File: src/rtl/accum_xcel_pkg.sv
// Shared types and constants for the accumulator accelerator control unit.
package accum_xcel_pkg;

  typedef enum logic [1:0] {IDLE, INIT, ACCUM, DONE} accum_state_t;

  localparam logic [15:0] START_ADDR_DEFAULT = 16'h0000;
  localparam logic [15:0] RUN_CYCLES_MAX     = 16'hFFFF;

endpackage

File: src/rtl/accum_xcel_ctrl_counter.sv
// 16-bit loadable up-counter (the Counter_16b_RTL block) with synchronous reset.
module accum_xcel_ctrl_counter (
  input  logic        clk,
  input  logic        rst,
  input  logic        en,
  input  logic        load,
  input  logic [15:0] load_value,
  input  logic [15:0] incr,
  output logic [15:0] count
);

  logic [15:0] count_q;

  always_ff @(posedge clk) begin
    if (rst) begin
      count_q <= 16'h0000;
    end else if (load) begin
      count_q <= load_value;
    end else if (en) begin
      count_q <= count_q + incr;
    end
  end

  assign count = count_q;

endmodule

File: src/rtl/accum_xcel_ctrl.sv
// Control FSM for the accumulator accelerator: sequences INIT/ACCUM/DONE for the datapath
// and tracks ACCUM cycles per run.
module accum_xcel_ctrl
  import accum_xcel_pkg::*;
#(
  parameter logic [15:0] START_ADDR = START_ADDR_DEFAULT
) (
  input  logic        clk,
  input  logic        rst,
  input  logic        go,
  output logic        busy,
  output logic        done,
  output logic [15:0] run_cycles,
  input  logic        mem_rdy,
  input  logic        equal,
  output logic        addr_counter_load,
  output logic [15:0] addr_counter_start,
  output logic        mem_val,
  output logic        add_en,
  output logic        rst_sel
);

  accum_state_t state_q, state_d;
  logic         cnt_load;
  logic         cnt_en;

  always_ff @(posedge clk) begin
    if (rst) begin
      state_q <= IDLE;
    end else begin
      state_q <= state_d;
    end
  end

  always_comb begin
    state_d           = state_q;
    busy              = 1'b0;
    done              = 1'b0;
    addr_counter_load = 1'b0;
    mem_val           = 1'b0;
    add_en            = 1'b0;
    rst_sel           = 1'b0;
    cnt_load          = 1'b0;
    cnt_en            = 1'b0;
    case (state_q)
      IDLE: begin
        if (go) state_d = INIT;
      end
      INIT: begin
        busy              = 1'b1;
        addr_counter_load = 1'b1;
        rst_sel           = 1'b1;
        add_en            = 1'b1;
        cnt_load          = 1'b1;
        state_d           = ACCUM;
      end
      ACCUM: begin
        busy    = 1'b1;
        // equal wins over mem_rdy: the final word has already been consumed
        mem_val = mem_rdy & ~equal;
        add_en  = mem_rdy & ~equal;
        cnt_en  = (run_cycles != RUN_CYCLES_MAX);
        if (equal) state_d = DONE;
      end
      DONE: begin
        busy    = 1'b1;
        done    = 1'b1;
        state_d = IDLE;
      end
      default: state_d = IDLE;
    endcase
  end

  assign addr_counter_start = START_ADDR;

  accum_xcel_ctrl_counter u_run_cycles (
    .clk        (clk),
    .rst        (rst),
    .en         (cnt_en),
    .load       (cnt_load),
    .load_value (16'h0000),
    .incr       (16'h0001),
    .count      (run_cycles)
  );

endmodule

File: config.mk
export PLATFORM = asap7
export DESIGN_NAME = accum_xcel_ctrl
export DESIGN_NICKNAME = d
export VERILOG_FILES = /design/src/rtl/accum_xcel_pkg.sv /design/src/rtl/accum_xcel_ctrl_counter.sv /design/src/rtl/accum_xcel_ctrl.sv
export SDC_FILE = /design/constraint.sdc
export NUM_CORES = 1
export LEC_CHECK = 0
export CAP_MARGIN = 20
export CORE_UTILIZATION = 65
export CORNER = TC
export DETAILED_ROUTE_END_ITERATION = 7
export DONT_BUFFER_PORTS = 1
export PLACE_DENSITY_LB_ADDON = 0.3
export SYNTH_ARGS = -nofsm -noshare
export SYNTH_HDL_FRONTEND = slang
export SYNTH_SLANG_ARGS = --single-unit
File: constraint.sdc
# times in ps, capacitances in fF
create_clock -name clk -period 790 [get_ports clk]
set_input_delay 158 -clock clk [delete_from_list [all_inputs] [get_ports clk]]
set_output_delay 158 -clock clk [all_outputs]
set_load 2 [all_outputs]
==> results of run 1 <==
## area by class of cell
type / count / area share
clock buffer: 4 / 0.0212
multi-input combinational: 70 / 0.479
sequential: 18 / 0.332
inverter: 22 / 0.0608
tie: 16 / 0.0442
tap: 34 / 0.0627
## layout by cell type (no fill, tap or decap), types with 4 or more instances in the layout
| cell | synthesis | final |
|---|---|---|
| AO21x1 | 5 | 5 |
| AND2x2 | 10 | 10 |
| OAI21x1 | 7 | 7 |
| OR4x2 | 4 | 4 |
| INVx1 | 22 | 22 |
| OR4x1 | 9 | 9 |
| AND3x1 | 6 | 6 |
| XNOR2x1 | 4 | 4 |
| OR3x1 | 5 | 5 |
| TIELOx1 | 1 | 16 |
| DFFHQNx1 | 18 | 18 |
| XNOR2x2 | 4 | 4 |
## worst max-delay path, stage by stage (launching register included)
cell      delay [ps]
DFFHQNx1          83
INVx1             31
AND2x2            26
AND3x1            34
OR2x2             29
## power groups by stage
stage | clock, W | sequential (W) | combinational (W)
5_1_grt | 0.0000157 | 0.0000282 | 0.00000539
4_1_cts | 0.0000149 | 0.0000282 | 0.00000502
3_3_place_gp | 0 | 0.0000294 | 0.00000498
3_5_place_dp | 0 | 0.0000294 | 0.00000500
2_1_floorplan | 0 | 0.0000289 | 0.00000707
6_report | 0.0000146 | 0.0000282 | 0.00000505
## flip-flops by register name, summed over array words and instances, names as in the netlist
| signal | flops |
|---|---|
| u_run_cycles.count | 16 |
| state_q | 2 |
## final timing paths
kind                          startpoint                      to  slack, ps
setup reg to reg   u_run_cycles.count[0]  u_run_cycles.count[14]        494
setup / recovery              state_q[1]                  add_en        383
hold / removal    u_run_cycles.count[15]  u_run_cycles.count[15]         56
hold reg to reg   u_run_cycles.count[15]  u_run_cycles.count[15]         56
## per-layer routing
metal | wire (µm) | vias to the layer above
M1 | - | 385
M2 | 95 | 488
M3 | 104 | 73
M4 | 31 | 21
M5 | 7 | 0
M6 | 0 | 0
M7 | 0 | -
## logic make-up (layout without fill, tap and decap cells)
| kind of cell | count (synthesis) | after routing | share of synthesized area |
|---|---|---|---|
| XOR/XNOR | 8 | 8 | 0.0869 |
| AO/OA/AOI/OAI | 17 | 17 | 0.118 |
| AND/OR/NAND/NOR | 45 | 45 | 0.286 |
| other | 1 | 16 | 0.00283 |
| buffers and inverters | 43 | 26 | 0.166 |
| flip-flops | 18 | 18 | 0.340 |
## through the flow
stage	cells	utilization
after floorplan	147	-
after global placement	160	0.702
after detailed placement	160	0.702
after CTS	164	0.717
after global routing	164	0.717
final	164	0.717
==> metrics.md, run 1 <==
| Metric | Value |
|---|---|
| Fin crit share | 0.515 |
| Internal Power | between 0.00003 and 0.00004 W |
| NumNets Final | approximately 140 |
| TNS Setup | 0 ps |
| Post-CTS setup repair buffer count | 0 |
| Vias in the first global route | between 900 and 1k |
| Root buf cell | BUFx2 |
| TritonCTS sink count | 18 |
| GR Overflow Total | 0 |
| Core footprint | about 22 µm² |
| TritonCTS Buffers | 3 |
| Worst skew pair latency | around 46 ps |
| Top-area cell type share of the netlist area | 0.340 |
| Initial Utilization | 0.700 |
| Synthesized cell area | roughly 15 µm² |
| Die Wd | between 6 and 7 µm |
| Most frequently used flop master after synthesis | DFFHQNx1 |
| Drt pass-1 iters | 2 |
| Synth top area cells | DFFHQNx1, BUFx2, INVx1, OR4x1, AND2x2 |
| Leak pwr | 13.2 nW |
| Synthesis-to-layout area growth | 2.46% |
| Highest clock rate | roughly 2500 MHz |
| Net Sw Frac | 0.270 |
| DRC errors left | 0 |
| CTS H-tree lvls | 1 |
| Routed len/inst | around 1.5 µm |
| Post-synth cell types | 23 |
| Row count | 17 |
| Post-Synthesis Cells | 132 |
| Outcome | complete, no violations |
| Maximum vdd drop | about 1.4 mV |
| DP Worst Slack | between 400 and 500 ps |
| Hold Slack | approximately 56 ps |
| Max_cap viols | 0 |
| Post-DP HPWL | around 190 µm |
| # fillers | 118 |
| Worst setup EP type | primary output |
| I/O pin total | 43 |
| First-pass GRT wire length | between 300 and 400 µm |
| Largest net degree at the start of global routing | 17 |
| Total power | about 0.000048 W |
| Die H | approximately 7 µm |
| M4 usage | 0.0412 |
| GRT Total Usage | 0.0635 |
| Final setup viols | 0 |
| Clock period minus worst slack | 407 ps |
| Flop pwr share | 0.589 |
| Min-delay worst type | register to register |
| PnR worst setup slack | around 380 ps |
| Most frequent cell after synthesis | INVx1 |
| Final hold violation count | 0 |
| Pins over their slew limit | 0 |
| Post-DRT Antenna Nets | 0 |
| Arrival time worst endpoint | between 200 and 250 ps |
| Port Buffers | 0 |
| Multi-input combinational cell area | 7.58 µm² |
| Total number of yosys warnings | 1 |
| Ant. Diodes | 0 |
| RSZ-0062 raised after global routing | false |
| PD cells | ~3000 nW/µm² |
| Yosys reg bits | 18 |
| Global routing M2 resource utilization | 0.141 |
| Design Area, Final | roughly 16 µm² |
| CP Max Fanout | 9 |
| CP required | ~630 ps |
| Slew margin rel. | 0.628 |
| Drt via density | between 5 and 6 |
| Logic pwr share | 0.105 |
| Placer Congestion | 0.495 |
| Ys async rst share | 0 |
| CP Launch Type | register |
| Synth top cells by count | INVx1, BUFx2, DFFHQNx1 |
| CTS tree | done |
| Reg area | 5.25 µm² |
| Routed wire length | between 200 and 250 µm |
| Post-synthesis sequential area ratio | 0.340 |
| Clock power frac | 0.305 |
| Hold buffers post-CTS | 0 |
| Post-CTS Resized | 0 |
| Maximum clock path buffer count | 2 |
| DRT iter0 DRCs | 30 |
| Avg Inst Size Synth | between 0.1 and 0.15 µm² |
| Min-Delay Path Depth | 1 |
| DP Area | ~15 µm² |
| Pin slew with the least headroom to its limit | 119 ps |
| Worst reg2reg path depth | 5 |
| Worst clock skew | 3.68 ps |
| GR peak layer | M2 |
| Critical path class | register to primary output |
| Switching power of the nets | 0.0000129 W |
| Layout cell share with drive strength beyond 1 | 0.208 |
| Reg clk slew, reported paths | approximately 31 ps |
| DIE AREA | ~47 µm² |
| Via count | around 970 |
| Synth area leader | DFFHQNx1 |
| M3 Track Usage GR | 0.117 |
(Power assumes the default switching activity.)
==> run 2: changes to the inputs <==
--- a/config.mk
+++ b/config.mk
@@ -6,7 +6,7 @@
 export NUM_CORES = 1
 export LEC_CHECK = 0
 export CAP_MARGIN = 20
-export CORE_UTILIZATION = 65
+export CORE_UTILIZATION = 55
 export CORNER = TC
 export DETAILED_ROUTE_END_ITERATION = 7
 export DONT_BUFFER_PORTS = 1
==> constraint.sdc (replaced) <==
# times in ps, capacitances in fF
create_clock -name clk -period 370 [get_ports clk]
set_input_delay 74 -clock clk [delete_from_list [all_inputs] [get_ports clk]]
set_output_delay 74 -clock clk [all_outputs]
set_load 2 [all_outputs]
==> run 2 against run 1 <==
  * Global-route usage down 0.62 points
  * Sequential power is 110% higher
  * Clock skew hardly changed
  * Routed wire length increased by 3.8%
==> metrics.md, run 2 (synthesis results as in run 1) <==
| Metric | Value |
|---|---|
| CP required | 296 ps (-336 ps) |
| Layout cell share with drive strength beyond 1 | 0.208 (unchanged) |
| Worst setup EP type | primary output |
| Synthesis-to-layout area growth | 3.21% |
| Hold buffers post-CTS | 0 (unchanged) |
| Drt via density | 5.90 (+0.14%) |
| Min-delay worst type | input port to register |
| M3 Track Usage GR | 0.102 (-0.0142) |
| TritonCTS sink count | 18 (unchanged) |
| I/O pin total | 43 (unchanged) |
| Highest clock rate | between 3000 and 4000 MHz |
| Worst skew pair latency | 46 ps (about the same) |
| Routed len/inst | 1.48 µm (+1.3%) |
| Final setup viols | 0 (unchanged) |
| Root buf cell | BUFx2 |
| PD cells | 6440 nW/µm² (+110%) |
| Post-DP HPWL | 197 µm (+4.4%) |
| Maximum clock path buffer count | 2 (unchanged) |
| Max_cap viols | 0 (unchanged) |
| GR peak layer | M2 |
| Core footprint | 26.9 µm² (+22%) |
| PnR worst setup slack | 47.8 ps (-336 ps) |
| Via count | 992 (+2.6%) |
| Die Wd | 7.30 µm (+6.2%) |
| RSZ-0062 raised after global routing | false |
| First-pass GRT wire length | 390 µm (-2.3%) |
| Largest net degree at the start of global routing | 17 (unchanged) |
| Placer Congestion | 0.477 (-3.7%) |
| DRC errors left | 0 (unchanged) |
| Vias in the first global route | 958 (+2.7%) |
| Total power | 0.000103 W (+110%) |
| Initial Utilization | 0.575 (-0.125) |
| Post-CTS Resized | 0 (unchanged) |
| Reg clk slew, reported paths | 32 ps (about the same) |
| Slew margin rel. | 0.625 (-0.00274) |
| Fin crit share | 0.871 |
| DIE AREA | 53.3 µm² (+13%) |
| Ant. Diodes | 0 (unchanged) |
| DRT iter0 DRCs | 16 (-47%) |
| DP Worst Slack | 77.7 ps (-329 ps) |
| Die H | 7.30 µm (+6.2%) |
| Final Util | 0.593 (-0.124) |
| Commonest non-fill, non-tap cells in the layout | INVx1, DFFHQNx1, TIELOx1 |
| Routed wire length | 248 µm (+3.8%) |
| Design Area, Final | 15.9 µm² (+0.74%) |
| CTS H-tree lvls | 1 (unchanged) |
| CP Launch Type | register |
| Post-CTS setup repair buffer count | 0 (unchanged) |
| M3 routed WL | 107 µm (+2.9%) |
| NumNets Final | 136 (unchanged) |
| Worst clock skew | 3.65 ps (-0.0313 ps) |
| Critical path class | register to primary output |
| GR Overflow Total | 0 (unchanged) |
| GRT Total Usage | 0.0573 (-0.00621) |
| Wire length on M4 | 33 µm (+6.5%) |
| Post-DRT Antenna Nets | 0 (unchanged) |
| Arrival time worst endpoint | 248 ps (about the same) |
| Pins over their slew limit | 0 (unchanged) |
| CP Max Fanout | 9 (unchanged) |
| R2r setup slk | 78 ps (-416 ps) |
| TNS Setup | 0 ps (unchanged) |
| Maximum vdd drop | 2.73 mV (+94%) |
| Global routing M2 resource utilization | 0.117 (-0.0241) |
| M4 usage | 0.0333 (-0.00786) |
| Leak pwr | 13.2 nW (unchanged) |
| Routed length on M2 | 83 µm (-13%) |
| Row count | 19 (+2) |
| TritonCTS Buffers | 3 (unchanged) |
| Clock period minus worst slack | ~320 ps |
| Max FFs per register | 16 (unchanged) |
| DP Area | 15.6 µm² (+0.75%) |
| Drt pass-1 iters | 2 (unchanged) |
| CTS tree | done |
| Pin slew with the least headroom to its limit | 120 ps (+0.877 ps) |
| Most common cell after layout, fill and taps aside | INVx1 |
| Outcome | complete, no violations |
| Final hold violation count | 0 (unchanged) |
| Port Buffers | 0 (unchanged) |
-- run 2: power breakdown --
part	total, W	switching [W]	leakage [nW]	internal (W)
Sequential	0.0000603	0.00000192	3.95	0.0000583
Clock	0.0000316	0.0000183	0.341	0.0000133
Combinational	0.0000107	0.00000777	8.94	0.00000294
Total	0.000103	0.0000280	13.2	0.0000746
-- run 2: final timing paths --
check | start | to | cells past startpoint
setup reg to reg | u_run_cycles.count[2] | u_run_cycles.count[14] | 5
hold / removal | rst | state_q[1] | 2
setup / recovery | state_q[1] | add_en | 4
hold reg to reg | u_run_cycles.count[15] | u_run_cycles.count[15] | 1
-- run 2: worst max-delay path, cell delays in order, from the launching register on --
cell and delay, ps:
DFFHQNx1 84, INVx1 30, AND2x2 26, AND3x1 34, OR2x2 28
-- run 2: stage by stage --
stage	hold WS, ps	cells
final	30.6	168
after global routing	28.5	168
after CTS	30.8	168
after detailed placement	57.1	164
after global placement	57.0	164
after floorplan	54.3	147
-- run 2: final cells by class --
cell class,instances,area [µm²]
Fill cell,160,10.9
Multi-Input combinational cell,70,7.58
Sequential cell,18,5.25
Tap cell,38,1.11
Inverter,22,0.962
Tie cell,16,0.700
Clock buffer,4,0.335
-- run 2: layer usage --
| metal | part of all wire | vias to the layer above |
|---|---|---|
| M3 | 0.43 | 77 |
| M1 | - | 384 |
| M7 | 0 | - |
| M5 | 0.097 | 0 |
| M4 | 0.13 | 29 |
| M6 | 0 | 0 |
| M2 | 0.33 | 502 |
==> run 3: changes to the inputs <==
--- a/config.mk
+++ b/config.mk
@@ -6,7 +6,9 @@
 export NUM_CORES = 1
 export LEC_CHECK = 0
 export CAP_MARGIN = 20
-export CORE_UTILIZATION = 55
+export CELL_PAD_IN_SITES_DETAIL_PLACEMENT = 0
+export CELL_PAD_IN_SITES_GLOBAL_PLACEMENT = 1
+export CORE_UTILIZATION = 41
 export CORNER = TC
 export DETAILED_ROUTE_END_ITERATION = 7
 export DONT_BUFFER_PORTS = 1
==> run 3 against run 2 <==
  * Clock skew decreased by 0.12 ps
  * Via count fell by 3.7%
  * First-iteration DRC count is 81% higher
  * Register-to-register slack hardly changed
  * Die area increased by 24%
  * Critical path type unchanged
  * Largest power group unchanged
==> metrics.md, run 3 (synthesis results as in run 1) <==
| Metric | Value |
|---|---|
| Finished Layout Cells | 173 (+3.0%) |
| Fin crit share | 0.864 (-0.00704) |
| PD cells | 6000 nW/µm² (-6.7%) |
| Reg area | 5.25 µm² (unchanged) |
| Synthesis-to-layout area growth | 3.59% |
| Ant. Diodes | 0 (unchanged) |
| Pin slew with the least headroom to its limit | 120 ps (+0.390 ps) |
| Hold path startpoint | rst |
| Core footprint | 36.2 µm² (+35%) |
| NumNets Final | 136 (unchanged) |
| DP Area | 15.8 µm² (+1.1%) |
| Arrival time worst endpoint | 246 ps (-3 ps) |
| Post-DP HPWL | 199 µm (+0.66%) |
| TritonCTS sink count | 18 (unchanged) |
| GR Overflow Total | 0 (unchanged) |
| Multi-input combinational cell area | 7.58 µm² (unchanged) |
| # fillers | 206 (+29%) |
| CP Max Fanout | 9 (unchanged) |
| Hold buffers post-CTS | 0 (unchanged) |
| DIE AREA | 66.2 µm² (+24%) |
| Die H | 8.14 µm (+11%) |
| Pins over their slew limit | 0 (unchanged) |
| Post-CTS setup repair buffer count | 0 (unchanged) |
| Highest clock rate | 3130 MHz (+0.81%) |
| Min-Delay Path Depth | 2 (unchanged) |
| Layout cell share with drive strength beyond 1 | 0.202 (-0.00614) |
| First-pass GRT wire length | 406 µm (+4.1%) |
| Final setup viols | 0 (unchanged) |
| Critical path class | register to primary output |
| Leak pwr | 13.1 nW (-1.0%) |
| R2r setup slk | 77 ps (about the same) |
| CP peak stage delay | 83 ps (about the same) |
| Initial Utilization | 0.426 (-0.149) |
| Root buf cell | BUFx2 |
| Reg-to-reg endpoint | u_run_cycles.count[14] |
| Most common cell after layout, fill and taps aside | INVx1 |
| Worst setup EP type | primary output |
| Hold Slack | 32.2 ps (+1.59 ps) |
| CTS tree | done |
| TNS Setup | 0 ps (unchanged) |
| CP required | 296 ps (about the same) |
| Worst clock skew | 3.53 ps (-0.121 ps) |
| Commonest non-fill, non-tap cells in the layout | INVx1, DFFHQNx1, TIELOx1 |
| Reg clk slew, reported paths | 30 ps (-2 ps) |
| Outcome | complete, no violations |
| Post-Place Cells | 170 (+3.7%) |
| GRT Total Usage | 0.0477 (-0.00958) |
| Design Area, Final | 16.0 µm² (+0.37%) |
| Via count | 955 (-3.7%) |
| DRC errors left | 0 (unchanged) |
| Critical R2R Launch | u_run_cycles.count[2] |
| Row count | 22 (+3) |
| Post-CTS Resized | 0 (unchanged) |
| Drt pass-1 iters | 3 (+1) |
| Max_cap viols | 0 (unchanged) |
| Slew margin rel. | 0.624 (-0.00122) |
| Post-DRT Antenna Nets | 0 (unchanged) |
| DP Worst Slack | 74.4 ps (-3.29 ps) |
| PnR worst setup slack | 50.4 ps (+2.60 ps) |
| Maximum clock path buffer count | 2 (unchanged) |
| Worst reg2reg path depth | 5 (unchanged) |
| Maximum vdd drop | 1.33 mV (-51%) |
| Placer Congestion | 0.473 (-0.78%) |
| CTS H-tree lvls | 1 (unchanged) |
| Slowest cell on the critical path | DFFHQNx1 |
| Clock period minus worst slack | 320 ps (-2.60 ps) |
| I/O pin total | 43 (unchanged) |
| Routed len/inst | 1.42 µm (-4.1%) |
| TritonCTS Buffers | 3 (unchanged) |
| Largest net degree at the start of global routing | 17 (unchanged) |
| CP Cell Sequence | INVx1 > AND2x2 > AND3x1 > OR2x2 |
| Min-delay worst type | input port to register |
| Worst skew pair latency | 44 ps (about the same) |
| Port Buffers | 0 (unchanged) |
| DRT iter0 DRCs | 29 (+13) |
| Vias in the first global route | 972 (+1.5%) |
| Die Wd | 8.14 µm (+11%) |
| RSZ-0062 raised after global routing | false |
| Hold Path Sink | state_q[0] |
| CP Launch Type | register |
| Routed wire length | 245 µm (-1.2%) |
| Max FFs per register | 16 (unchanged) |
| Final hold violation count | 0 (unchanged) |
| Drt via density | 5.52 (-6.5%) |
run 3: layer usage:
metal	routed length [µm]	GRT usage	vias up	share of wire
M5	18	0.0273	0	0.073
M6	0	0	0	0
M7	0	0	-	0
M4	27	0.0241	28	0.11
M1	-	-	383	-
M3	105	0.0878	61	0.43
M2	94	0.0968	483	0.38
run 3: stage by stage:
| stage | utilization | power [W] |
|---|---|---|
| after floorplan | - | 0.0000767 |
| after global placement | 0.435 | 0.0000735 |
| after detailed placement | 0.435 | 0.0000735 |
| after CTS | 0.441 | 0.0000970 |
| after global routing | 0.441 | 0.0000991 |
| final | 0.441 | 0.0000960 |
run 3: critical path, delay by kind of cell (launching register included):
kind,cells,cell delay [ps]
DFF,1,83
and+or+nand+nor,3,88
buffers and inverters,1,30
run 3: power breakdown:
group	internal, W	total [W]	switching [W]
Clock	0.00000848	0.0000251	0.0000166
Sequential	0.0000584	0.0000603	0.00000189
Combinational	0.00000294	0.0000107	0.00000772
Total	0.0000698	0.0000960	0.0000262
run 3: worst max path at each step:
stage / startpoint / end / slack, ps / cells past startpoint
after floorplan: u_run_cycles.count[2] / u_run_cycles.count[14] / 92 / 5
after global placement: u_run_cycles.count[0] / u_run_cycles.count[14] / 79 / 5
after detailed placement: u_run_cycles.count[0] / u_run_cycles.count[14] / 74 / 5
after CTS: state_q[1] / add_en / 48 / 4
after global routing: state_q[1] / add_en / 40 / 4
final: state_q[1] / add_en / 50 / 4
run 3: layout make-up:
class,instances,share of cell area
multi-input cells,70,0.474
flip-flops and latches,18,0.328
tie cells,16,0.0438
clock buffers,3,0.0137
inverters,22,0.0602
well taps,44,0.0802
